===== src/rtl/ps2_host_tx.sv =====
// ps2_host_tx: PS/2 host-to-device command transmitter.
// The host inhibits the bus by pulling the clock low, then issues a request to
// send. It shifts out 8 data bits (LSB first), an odd parity bit and a released
// stop bit on the device's falling clock edges, and then checks the device ACK.
// Ports:
//   reloj        system clock; all logic runs on its rising edge
//   reset        asynchronous, active-high reset
//   tx_data      command byte, captured on tx_start while idle
//   tx_start     one-cycle send request (ignored while busy)
//   ps2_clk_in   PS/2 clock pad input (asynchronous)
//   ps2_data_in  PS/2 data pad input (asynchronous)
//   ps2_clk_oe   1 = pull the PS/2 clock low, 0 = release
//   ps2_data_oe  1 = pull the PS/2 data low, 0 = release
//   busy         high from request capture until return to idle
//   done         one-cycle pulse: frame sent and ACK received
//   err          one-cycle pulse: missing ACK or clock timeout
module ps2_host_tx #(
  parameter int unsigned INHIBIT_CYCLES = 5000,
  parameter int unsigned TIMEOUT_CYCLES = 750000
) (
  input  logic       reloj,
  input  logic       reset,
  input  logic [7:0] tx_data,
  input  logic       tx_start,
  input  logic       ps2_clk_in,
  input  logic       ps2_data_in,
  output logic       ps2_clk_oe,
  output logic       ps2_data_oe,
  output logic       busy,
  output logic       done,
  output logic       err
);

  localparam int unsigned INH_W = $clog2(INHIBIT_CYCLES + 1);
  localparam int unsigned TO_W  = $clog2(TIMEOUT_CYCLES + 1);
  localparam logic [INH_W-1:0] INH_LAST = INH_W'(INHIBIT_CYCLES - 1);
  localparam logic [TO_W-1:0]  TO_LAST  = TO_W'(TIMEOUT_CYCLES - 1);

  typedef enum logic [2:0] {
    ST_IDLE,
    ST_INHIBIT,
    ST_REQ,
    ST_SHIFT,
    ST_ACK,
    ST_WAIT_IDLE
  } state_t;

  state_t           state_q, state_d;
  logic [1:0]       clk_sync_q, clk_sync_d;
  logic [1:0]       data_sync_q, data_sync_d;
  logic             clk_prev_q, clk_prev_d;
  logic [8:0]       frame_q, frame_d;
  logic [3:0]       idx_q, idx_d;
  logic             drv_q, drv_d;
  logic [INH_W-1:0] inh_q, inh_d;
  logic [TO_W-1:0]  to_q, to_d;
  logic             done_q, done_d;
  logic             err_q, err_d;

  logic clk_s, data_s, fall, to_expired;

  assign clk_s      = clk_sync_q[1];
  assign data_s     = data_sync_q[1];
  assign fall       = clk_prev_q & ~clk_s;
  assign to_expired = (to_q == TO_LAST) && !fall;

  // State register. Synchronizers reset to the idle (high) bus level so that
  // leaving reset never manufactures a falling edge.
  always_ff @(posedge reloj or posedge reset) begin
    if (reset) begin
      state_q     <= ST_IDLE;
      clk_sync_q  <= '1;
      data_sync_q <= '1;
      clk_prev_q  <= 1'b1;
      frame_q     <= '0;
      idx_q       <= '0;
      drv_q       <= 1'b0;
      inh_q       <= '0;
      to_q        <= '0;
      done_q      <= 1'b0;
      err_q       <= 1'b0;
    end else begin
      state_q     <= state_d;
      clk_sync_q  <= clk_sync_d;
      data_sync_q <= data_sync_d;
      clk_prev_q  <= clk_prev_d;
      frame_q     <= frame_d;
      idx_q       <= idx_d;
      drv_q       <= drv_d;
      inh_q       <= inh_d;
      to_q        <= to_d;
      done_q      <= done_d;
      err_q       <= err_d;
    end
  end

  // Next-state logic. done/err are registered together with the return to
  // idle, so busy falls in the same cycle the pulse is visible.
  always_comb begin
    state_d     = state_q;
    clk_sync_d  = {clk_sync_q[0], ps2_clk_in};
    data_sync_d = {data_sync_q[0], ps2_data_in};
    clk_prev_d  = clk_s;
    frame_d     = frame_q;
    idx_d       = idx_q;
    drv_d       = drv_q;
    inh_d       = inh_q;
    to_d        = to_q;
    done_d      = 1'b0;
    err_d       = 1'b0;

    // Edge-to-edge watchdog; saturates at the terminal value.
    if (state_q == ST_SHIFT || state_q == ST_ACK || state_q == ST_WAIT_IDLE) begin
      if (fall) begin
        to_d = '0;
      end else if (to_q != TO_W'(TIMEOUT_CYCLES)) begin
        to_d = to_q + TO_W'(1);
      end
    end

    unique case (state_q)
      ST_IDLE: begin
        idx_d = '0;
        drv_d = 1'b0;
        inh_d = '0;
        to_d  = '0;
        if (tx_start) begin
          frame_d = {~^tx_data, tx_data};
          state_d = ST_INHIBIT;
        end
      end
      ST_INHIBIT: begin
        if (inh_q == INH_LAST) begin
          state_d = ST_REQ;
        end else begin
          inh_d = inh_q + INH_W'(1);
        end
      end
      ST_REQ: begin
        // Start bit stays asserted through SHIFT until the first falling edge.
        drv_d   = 1'b1;
        idx_d   = '0;
        to_d    = '0;
        state_d = ST_SHIFT;
      end
      ST_SHIFT: begin
        if (to_expired) begin
          drv_d   = 1'b0;
          err_d   = 1'b1;
          state_d = ST_IDLE;
        end else if (fall) begin
          if (idx_q == 4'd9) begin
            drv_d   = 1'b0;
            state_d = ST_ACK;
          end else begin
            drv_d = ~frame_q[idx_q];
            idx_d = idx_q + 4'd1;
          end
        end
      end
      ST_ACK: begin
        if (to_expired) begin
          err_d   = 1'b1;
          state_d = ST_IDLE;
        end else if (fall) begin
          if (!data_s) begin
            state_d = ST_WAIT_IDLE;
          end else begin
            err_d   = 1'b1;
            state_d = ST_IDLE;
          end
        end
      end
      ST_WAIT_IDLE: begin
        if (clk_s && data_s) begin
          done_d  = 1'b1;
          state_d = ST_IDLE;
        end else if (to_expired) begin
          err_d   = 1'b1;
          state_d = ST_IDLE;
        end
      end
      default: begin
        state_d = ST_IDLE;
      end
    endcase
  end

  // Outputs decode straight from state so reset releases the lines at once.
  always_comb begin
    ps2_clk_oe  = (state_q == ST_INHIBIT) || (state_q == ST_REQ);
    ps2_data_oe = (state_q == ST_REQ) || ((state_q == ST_SHIFT) && drv_q);
    busy        = (state_q != ST_IDLE);
    done        = done_q;
    err         = err_q;
  end

endmodule


===== config.mk =====
export PLATFORM = asap7
export DESIGN_NAME = ps2_host_tx
export DESIGN_NICKNAME = d
export VERILOG_FILES = /design/src/rtl/ps2_host_tx.sv
export SDC_FILE = /design/constraint.sdc
export NUM_CORES = 1
export LEC_CHECK = 0
export BUFFER_PORTS_ARGS = -buffer_cell BUFx2_ASAP7_75t_R
export CORE_ASPECT_RATIO = 0.6
export CORE_MARGIN = 3
export CORE_UTILIZATION = 35
export CORNER = BC
export DETAILED_ROUTE_END_ITERATION = 12
export GPL_ROUTABILITY_DRIVEN = 0
export GPL_TIMING_DRIVEN = 0
export PLACE_DENSITY = 0.57
export RECOVER_POWER = 25
export SETUP_SLACK_MARGIN = 5.0
export SLEW_MARGIN = 30
export SYNTH_ARGS = -nofsm -noshare
export SYNTH_HDL_FRONTEND = slang
export SYNTH_SLANG_ARGS = --single-unit

===== constraint.sdc =====
# times in ps, capacitances in fF
create_clock -name reloj -period 340 [get_ports reloj]
set_clock_uncertainty 20 [all_clocks]
set_input_delay 68 -clock reloj [delete_from_list [all_inputs] [get_ports reloj]]
set_output_delay 68 -clock reloj [all_outputs]
set_load 0.5 [all_outputs]

* After elaboration in Yosys (flattened, before gate mapping)
Index checks and enable logic that the tools add are counted. W data, S select, Z words.
Storage, ports and cells: register bits 57, input bits 13, logic and storage cells 95, output and inout port bits 5
Cells by class: add/subtract/negate cells 3, reductions and logical operators 23, equality and inequality tests 19, order comparisons 1, bitwise gates (word level) 3, multiplexer cells 35
Operators by type and width (number):
- $mux W20 | 4
- $mux W3 | 10
- $pmux W13 S2 | 1
- $add A20 B1 Y20 const B | 1
- $eq A20 B20 Y1 const B | 1
- $ne A20 B20 Y1 const B | 1
- $pmux W3 S6 | 1
- $add A13 B1 Y13 const B | 1
- $eq A13 B13 Y1 const B | 1
- $mux W13 | 1
- $mux W4 | 3
- $ne A2 B2 Y1 const B | 6
- $mux W1 | 11
- $reduce_bool A3 Y1 | 3
- $pmux W4 S2 | 1
- $reduce_and A2 Y1 | 4
- $reduce_xnor A8 Y1 | 1
- $eq A3 B2 Y1 const B | 2
- $eq A3 B3 Y1 const B | 2
- $ne A3 B2 Y1 const B | 2
- $ne A3 B3 Y1 const B | 2
- $pmux W1 S3 | 2
- $reduce_and A6 Y1 | 1
- $reduce_bool A2 Y1 | 3
- other kinds (13) | 19

* Logic depth before layout (Yosys ltp)
Gate-level depths: netlist of the first run.
depth after elaboration 7, gate-level depth with buffers 8, depth with buffers taken out 6

* Least setup slack after synthesis of the first run
Ideal clock, no wire load.
path type reg2reg, start point register inh_q[0], end point register inh_q[12], period minus slack after synthesis 256.0 ps, path buffers 0, data arrival time 221.5 ps, cell stages (with the launch flop) 7, required time 305.4 ps, path slack 84.0 ps, library setup time 14.6 ps, cells stage by stage DFFASRHQNx1 -> OR3x1 -> OR5x1 -> OR3x1 -> OR3x1 -> XOR2x2 -> AND2x4
On the way: word-level cells in the longest chain between the ends 3, elaborated cells between the ends (all ways) 6, those cells by class add/sub: 1; eq/ne: 2; mux: 2; reduce/logical: 1
RTL lines:
- start, declared | line 55 | logic [INH_W-1:0] inh_q, inh_d;
- start signal, assigned | line 90 | inh_q <= inh_d;
- $add A13 B1 Y13 / $eq A13 B13 Y1 (equally long branches) | line 136, 133
- $mux W13 / $ne A2 B2 Y1 (equally long branches)
- $pmux W13 S2 / $reduce_and A2 Y1 (equally long branches)
Parallel ways exist; a longest one is shown, timed or not. The select of a mux whose other input is x is not followed. A chain may end at the register's enable or synchronous reset.

* Final worst setup path of the first run
start point register state_q[2], end point output port busy
On the way: word-level cells in the longest chain between the ends 1
RTL lines:
- start, declared | line 48 | state_t state_q, state_d;
- start signal, assigned | line 83 | state_q <= state_d;
- $reduce_bool A3 Y1 | line 193 | busy = (state_q != ST_IDLE);
- end, declared | line 29 | output logic busy,
Every way passes these cells.

==> results of run 1 <==
[worst min path at each step]
stage	from	to	cells past startpoint
2_1_floorplan	clk_sync_q[0]$_DFF_PP1_	clk_sync_q[1]$_DFF_PP1_	1
3_3_place_gp	data_sync_q[0]$_DFF_PP1_	data_sync_q[1]$_DFF_PP1_	1
3_5_place_dp	data_sync_q[0]$_DFF_PP1_	data_sync_q[1]$_DFF_PP1_	1
4_1_cts	reset	to_q[9]$_DFFE_PP0P_	2
5_1_grt	ps2_clk_in	clk_sync_q[0]$_DFF_PP1_	2
6_report	data_sync_q[0]$_DFF_PP1_	data_sync_q[1]$_DFF_PP1_	1
[metal layers]
layer | routed length (um) | vias up | track usage, %
M1 | - | 1227 | -
M2 | 412 | 1799 | 9.14
M3 | 334 | 133 | 4.93
M4 | 85 | 16 | 1.84
M5 | 23 | 0 | 0.900
M6 | 0 | 0 | 0
M7 | 0 | - | 0
[cells by family after synthesis]
kind of cell | count (synthesis) | synth area share, %
AND/OR/NAND/NOR | 130 | 25.6
AO/OA/AOI/OAI | 70 | 16.2
flip-flops | 57 | 46.4
buffers and inverters | 44 | 5.16
XOR/XNOR | 19 | 6.54
other | 1 | 0.0938
[state kept, by name, summed over array words and instances (netlist names), 2 cells and up]
signal / cells
data_sync_q: 2
inh_q: 13
frame_q: 9
clk_sync_q: 2
idx_q: 4
state_q: 3
to_q: 20
[layout make-up]
type                            instances  share of cell area, %
Multi-Input combinational cell        219                   41.5
Sequential cell                        57                   39.7
Tie cell                               57                   4.58
Tap cell                               64                   3.43
Clock buffer                           14                   3.24
Timing Repair Buffer                   22                   2.98
Inverter                               35                   2.84
Buffer                                  9                   1.58
Clock inverter                          1                  0.134
[cells in the mapped netlist, types with 2 or more instances]
master | count | area [um^2]
INVx1 | 34 | 1.49
AO221x1 | 2 | 0.292
NOR2x1 | 8 | 0.700
AOI21x1 | 3 | 0.350
AO21x1 | 18 | 1.57
XNOR2x2 | 12 | 1.92
OR2x2 | 11 | 0.962
OAI21x1 | 15 | 1.75
OA211x2 | 7 | 0.816
OA21x2 | 16 | 1.63
NAND2x1 | 28 | 2.45
BUFx6f | 2 | 0.292
OR3x1 | 16 | 1.40
AND3x1 | 27 | 2.36
OR5x1 | 4 | 0.467
AND4x1 | 2 | 0.204
BUFx2 | 5 | 0.365
AO32x1 | 5 | 0.583
OR3x2 | 2 | 0.204
AND2x2 | 14 | 1.22
DFFASRHQNx1 | 57 | 21.6
OR4x1 | 13 | 1.33
XOR2x2 | 7 | 1.12
[power groups by stage]
stage               clock network (mW)  logic (mW)  registers (mW)
detailed placement                   0       0.437           0.300
finish                           0.223       0.441           0.291
CTS                              0.227       0.446           0.291
global route                     0.235       0.464           0.294
global placement                     0       0.432           0.300
floorplan                            0       0.380           0.295
[what timing repair did]
action | 4_1_cts | 5_1_grt
hold buffers | 2 | 0
endpoints found under the setup margin | 1 | 0
endpoints found under the hold margin | 2 | 0
setup buffers | 1 | 0
[critical path: stages (launching register included)]
cell and delay [ps]:
DFFASRHQNx1 44, BUFx2 27, AND3x1 36, INVx1 25, BUFx2 30, BUFx2 19
[through the flow]
stage / setup slack (ps) / utilization [%] / area (um^2) / total power [mW] / hold WS (ps)
finish: 22.5 / 42.4 / 54.4 / 0.955 / 8.55
global route: 9.57 / 42.4 / 54.4 / 0.993 / 9.17
CTS: 20.4 / 42.8 / 54.9 / 0.964 / 5.95
detailed placement: 49.1 / 41.2 / 52.8 / 0.737 / 11.2
global placement: 36.9 / 40.7 / 52.2 / 0.732 / 11.2
floorplan: 84.0 / - / 49.1 / 0.675 / 10.8
==> qor.yml, run 1 <==
run_status:
  status: "completed"
route:
  firstDrtPassIters: 4
  vias_per_cell: 6.64
  drt-initial-drc-count: 82
  wl_per_cell_um: 1.79
  vias: 3175
  drcViolationCount: 0
  finalWirelength_um: 854
  ant_nets: 0
clocking:
  clk_pin_slew_ps: 15
  clockRootBuffer: "BUFx4"
  cts_max_level: 3
  cts_sinks: 57
  cts_tree: "done"
  cts_resized: 0
  clk_latency_ps: 46
  cts_buffers: 9
  clockBufferDepth: 2
layout:
  diodes: 0
  nets: 423
  syn2layout_area_growth_pct: 16.7
  multiInputGateArea_um2: 22.6
  drive_gt1_share_pct: 29.5
  fill_cells: 649
  final-seq-area_um2: 21.6
  final_cell_mix: "DFFASRHQNx1 (57), TIEHIx1 (57), INVx1 (34)"
  fin_cells: 478
sta:
  fmax_ghz: 3.15
  worstMarginPinSlew_ps: 103
  relSlewSlack_pct: 67.7
  setup_viol: 0
  rsz0062_at_grt: "false"
  period_share_pct: 93.4
  finalHoldViolCount: 0
  min_period_ps: 317
  drv_slew: 0
  setup-tns-final_ps: 0
power_and_ir_drop:
  p_int_mw: 0.601
  p_sw_mw: 0.355
  p_clk_share_pct: 23.4
  power_leakage_nw: 26.4
  power.density_nw_per_um2: 17600
  seqPwrFrac_pct: 30.5
  pwr-share-comb_pct: 46.2
  switching_share_pct: 37.1
  ir_drop_v: 0.00438
worst_setup_path:
  arrival_ps: 229
  cp-end-kind: "output port"
  crit_path_start: "state_q[2]$_DFFE_PP0P_"
  cp.required_ps: 252
  crit_fanout: 10
  start_kind: "flip-flop"
  r2r-end: "inh_q[12]$_DFFE_PP0P_"
  reg2reg_depth: 6
  r2r_slack_ps: 68
  crit_path_end: "busy"
  worstSetupPathType: "reg2out"
  r2r-start: "inh_q[0]$_DFFE_PP0P_"
global_routing:
  grt.overflow.total: 0
  grt_max_degree: 27
  grt_pass1_vias: 2725
  grt_pass1_wl_um: 1380
  grtUsageTotal_pct: 3.39
synth:
  synthCells: 321
  synth.yosys.seq_area_share_pct: 46.4
  yosysWarnings: 1
  netlist_area_um2: 46.6
  synth_area_per_cell_um2: 0.145
  ys.flop_type: "DFFASRHQNx1"
  yosys_register_bits: 57
  ys_async_sr_fraction_pct: 100
  ys_types: 36
placed_design:
  port-buffer-count: 17
  dp_hpwl_um: 649
  place_inst: 460
worst_hold_path:
  hold_path_class: "reg2reg"
floorplanning:
  ios: 18
  rows: 32
  core-area_um2: 128
  initial_utilization_pct: 36.3
  dieWidth_um: 20.9
  die-area_um2: 312
  fp.dieH_um: 14.9
job:
  maxCapViolCount: 0
Note: power is estimated with default switching activity, not from simulation.
==> inputs of run 2 (changes only) <==
--- a/config.mk
+++ b/config.mk
@@ -10,3 +10,3 @@
 export CORE_MARGIN = 3
-export CORE_UTILIZATION = 35
+export CORE_UTILIZATION = 55
 export CORNER = BC
@@ -15,3 +15,3 @@
 export GPL_TIMING_DRIVEN = 0
-export PLACE_DENSITY = 0.57
+export PLACE_DENSITY = 0.79
 export RECOVER_POWER = 25
==> constraint.sdc (replaced) <==
# times in ps, capacitances in fF
create_clock -name reloj -period 340 [get_ports reloj]
set_clock_uncertainty 20 [all_clocks]
set_input_delay 34 -clock reloj [delete_from_list [all_inputs] [get_ports reloj]]
set_output_delay 34 -clock reloj [all_outputs]
set_load 0.5 [all_outputs]
==> qor.yml, run 2 (same netlist as run 1, synthesis figures left out) <==
run_status:
  status: "completed"
worst_setup_path:
  path_depth: 5
  crit_fanout: 10
  cpLargestDelayFamily: "buffers and inverters"
  r2r-start: "inh_q[0]$_DFFE_PP0P_"
  cpPeakStageDelay_ps: 60
  start_kind: "flip-flop"
  cp_num_buf_inv: 4
  crit_chain: "BUFx2, AND3x1, INVx1, BUFx2, BUFx2"
  arrival_ps: 249
  worstSetupPathType: "reg2out"
  r2r_slack_ps: 71
  critPathSlowestCell: "DFFASRHQNx1"
  r2r-end: "inh_q[12]$_DFFE_PP0P_"
  cp.required_ps: 286
  crit_top_cell: "BUFx2"
  reg2reg_depth: 6
  cp-end-kind: "output port"
global_routing:
  grt_max_degree: 28
  grt_busiest_layer: "M2"
  use_m3_pct: 8.15
  grt_pass1_wl_um: 1470
  grt.overflow.total: 0
  grt_pass1_vias: 3043
  use_m2_pct: 11.3
  grtUsageTotal_pct: 4.67
  gr-usage-m4_pct: 2.36
power_and_ir_drop:
  ir_drop_v: 0.00386
  power_leakage_nw: 27.7
  p_clk_share_pct: 22.0
  p_int_mw: 0.597
  power.density_nw_per_um2: 17200
  seqPwrFrac_pct: 30.7
  switching_share_pct: 38.0
  pwr-share-comb_pct: 47.2
  p_sw_mw: 0.365
clocking:
  clockRootBuffer: "BUFx4"
  cts_tree: "done"
  clk_pin_slew_ps: 15
  clk_latency_ps: 46
  cts_sinks: 57
  cts_buffers: 9
  cts_max_level: 3
  cts_resized: 0
  clockBufferDepth: 2
  postCtsSetupBuffers: 0
sta:
  min_period_ps: 303
  fmax_ghz: 3.30
  finalHoldViolCount: 0
  setup_viol: 0
  period_share_pct: 89.1
  setup-tns-final_ps: 0
  worstMarginPinSlew_ps: 111
  setup_ws_ps: 37.2
  drv_slew: 0
  relSlewSlack_pct: 65.2
  rsz0062_at_grt: "false"
route:
  drt-initial-drc-count: 118
  vias: 3369
  firstDrtPassIters: 4
  ant_nets: 0
  finalWirelength_um: 879
  wl_per_cell_um: 1.79
  vias_per_cell: 6.86
  drcViolationCount: 0
layout:
  reg_top3: "to_q (20), inh_q (13), frame_q (9)"
  drive_gt1_share_pct: 33.8
  final_cell_mix: "DFFASRHQNx1 (57), TIEHIx1 (57), BUFx2 (52)"
  top_register: "to_q"
  diodes: 0
  nets: 449
  largest_reg_flops: 20
  syn2layout_area_growth_pct: 20.3
worst_hold_path:
  hold_path_class: "in2reg"
  hold_path_depth: 4
  worstHoldStart: "ps2_data_in"
  whs_endpoint: "data_sync_q[0]$_DFF_PP1_"
floorplanning:
  core-area_um2: 79.8
  ios: 18
  die-area_um2: 235
  dieWidth_um: 17.9
  initial_utilization_pct: 58.4
  fp.dieH_um: 13.1
  rows: 25
placed_design:
  port-buffer-count: 17
  dp_hpwl_um: 644
  dp_slack_ps: 73.7
job:
  maxCapViolCount: 0
-- run 2: cell count changes in the layout (fill, tap and decap cells not counted) --
cell / previous run / this run
INVx3: 1 / 4
BUFx16f: 0 / 1
BUFx2: 28 / 52
BUFx3: 2 / 1
BUFx8: 0 / 2
BUFx12: 3 / 1
-- run 2: worst reg2reg max path: stages, from the launching register on --
cell and delay [ps]:
DFFASRHQNx1 54, OR3x1 34, OR5x1 47, OR3x1 34, OR3x1 27, XOR2x2 27, AND2x4 13
-- run 2: worst max-delay path by stage --
stage	from	end	slack [ps]
global route	state_q[2]$_DFFE_PP0P_	busy	27
CTS	state_q[2]$_DFFE_PP0P_	busy	38
floorplan	inh_q[0]$_DFFE_PP0P_	inh_q[12]$_DFFE_PP0P_	84
global placement	state_q[2]$_DFFE_PP0P_	to_q[7]$_DFFE_PP0P_	75
detailed placement	state_q[2]$_DFFE_PP0P_	to_q[7]$_DFFE_PP0P_	74
finish	state_q[2]$_DFFE_PP0P_	busy	37
-- run 2: per-layer routing --
layer | vias up | wire length, um | share of wire (%)
M3 | 245 | 397 | 45
M5 | 0 | 21 | 2.4
M6 | 0 | 0 | 0
M4 | 20 | 122 | 14
M7 | - | 0 | 0
M2 | 1824 | 336 | 38
M1 | 1280 | - | -
-- run 2: layout make-up --
type,count,area (um^2)
Tap cell,50,1.46
Fill cell,413,23.8
Buffer,9,0.860
Sequential cell,57,21.6
Timing Repair Buffer,48,3.75
Clock inverter,4,0.292
Inverter,35,1.55
Tie cell,57,2.49
Multi-Input combinational cell,219,22.6
Clock buffer,12,1.50
-- run 2: power by group through the flow --
stage	combinational (mW)	sequential (mW)	clock [mW]
floorplan	0.380	0.295	0
CTS	0.453	0.295	0.214
finish	0.454	0.296	0.212
global placement	0.427	0.300	0
global route	0.477	0.299	0.222
detailed placement	0.435	0.300	0
-- run 2: stage by stage --
| stage | std cells | area, um^2 | power, mW | hold WS, ps | utilization [%] |
|---|---|---|---|---|---|
| 2_1_floorplan | 377 | 49.1 | 0.675 | 4.03 | - |
| 3_3_place_gp | 444 | 51.8 | 0.727 | 11.0 | 64.8 |
| 3_5_place_dp | 446 | 52.3 | 0.735 | 12.1 | 65.5 |
| 4_1_cts | 490 | 56.1 | 0.962 | 0.600 | 70.3 |
| 5_1_grt | 491 | 56.1 | 0.998 | 0.317 | 70.2 |
| 6_report | 491 | 56.1 | 0.962 | 2.21 | 70.2 |
-- run 2: repair_timing --
action	CTS	global route
setup endpoints to repair	0	0
hold buffers	28	1
endpoints found under the hold margin	26	1
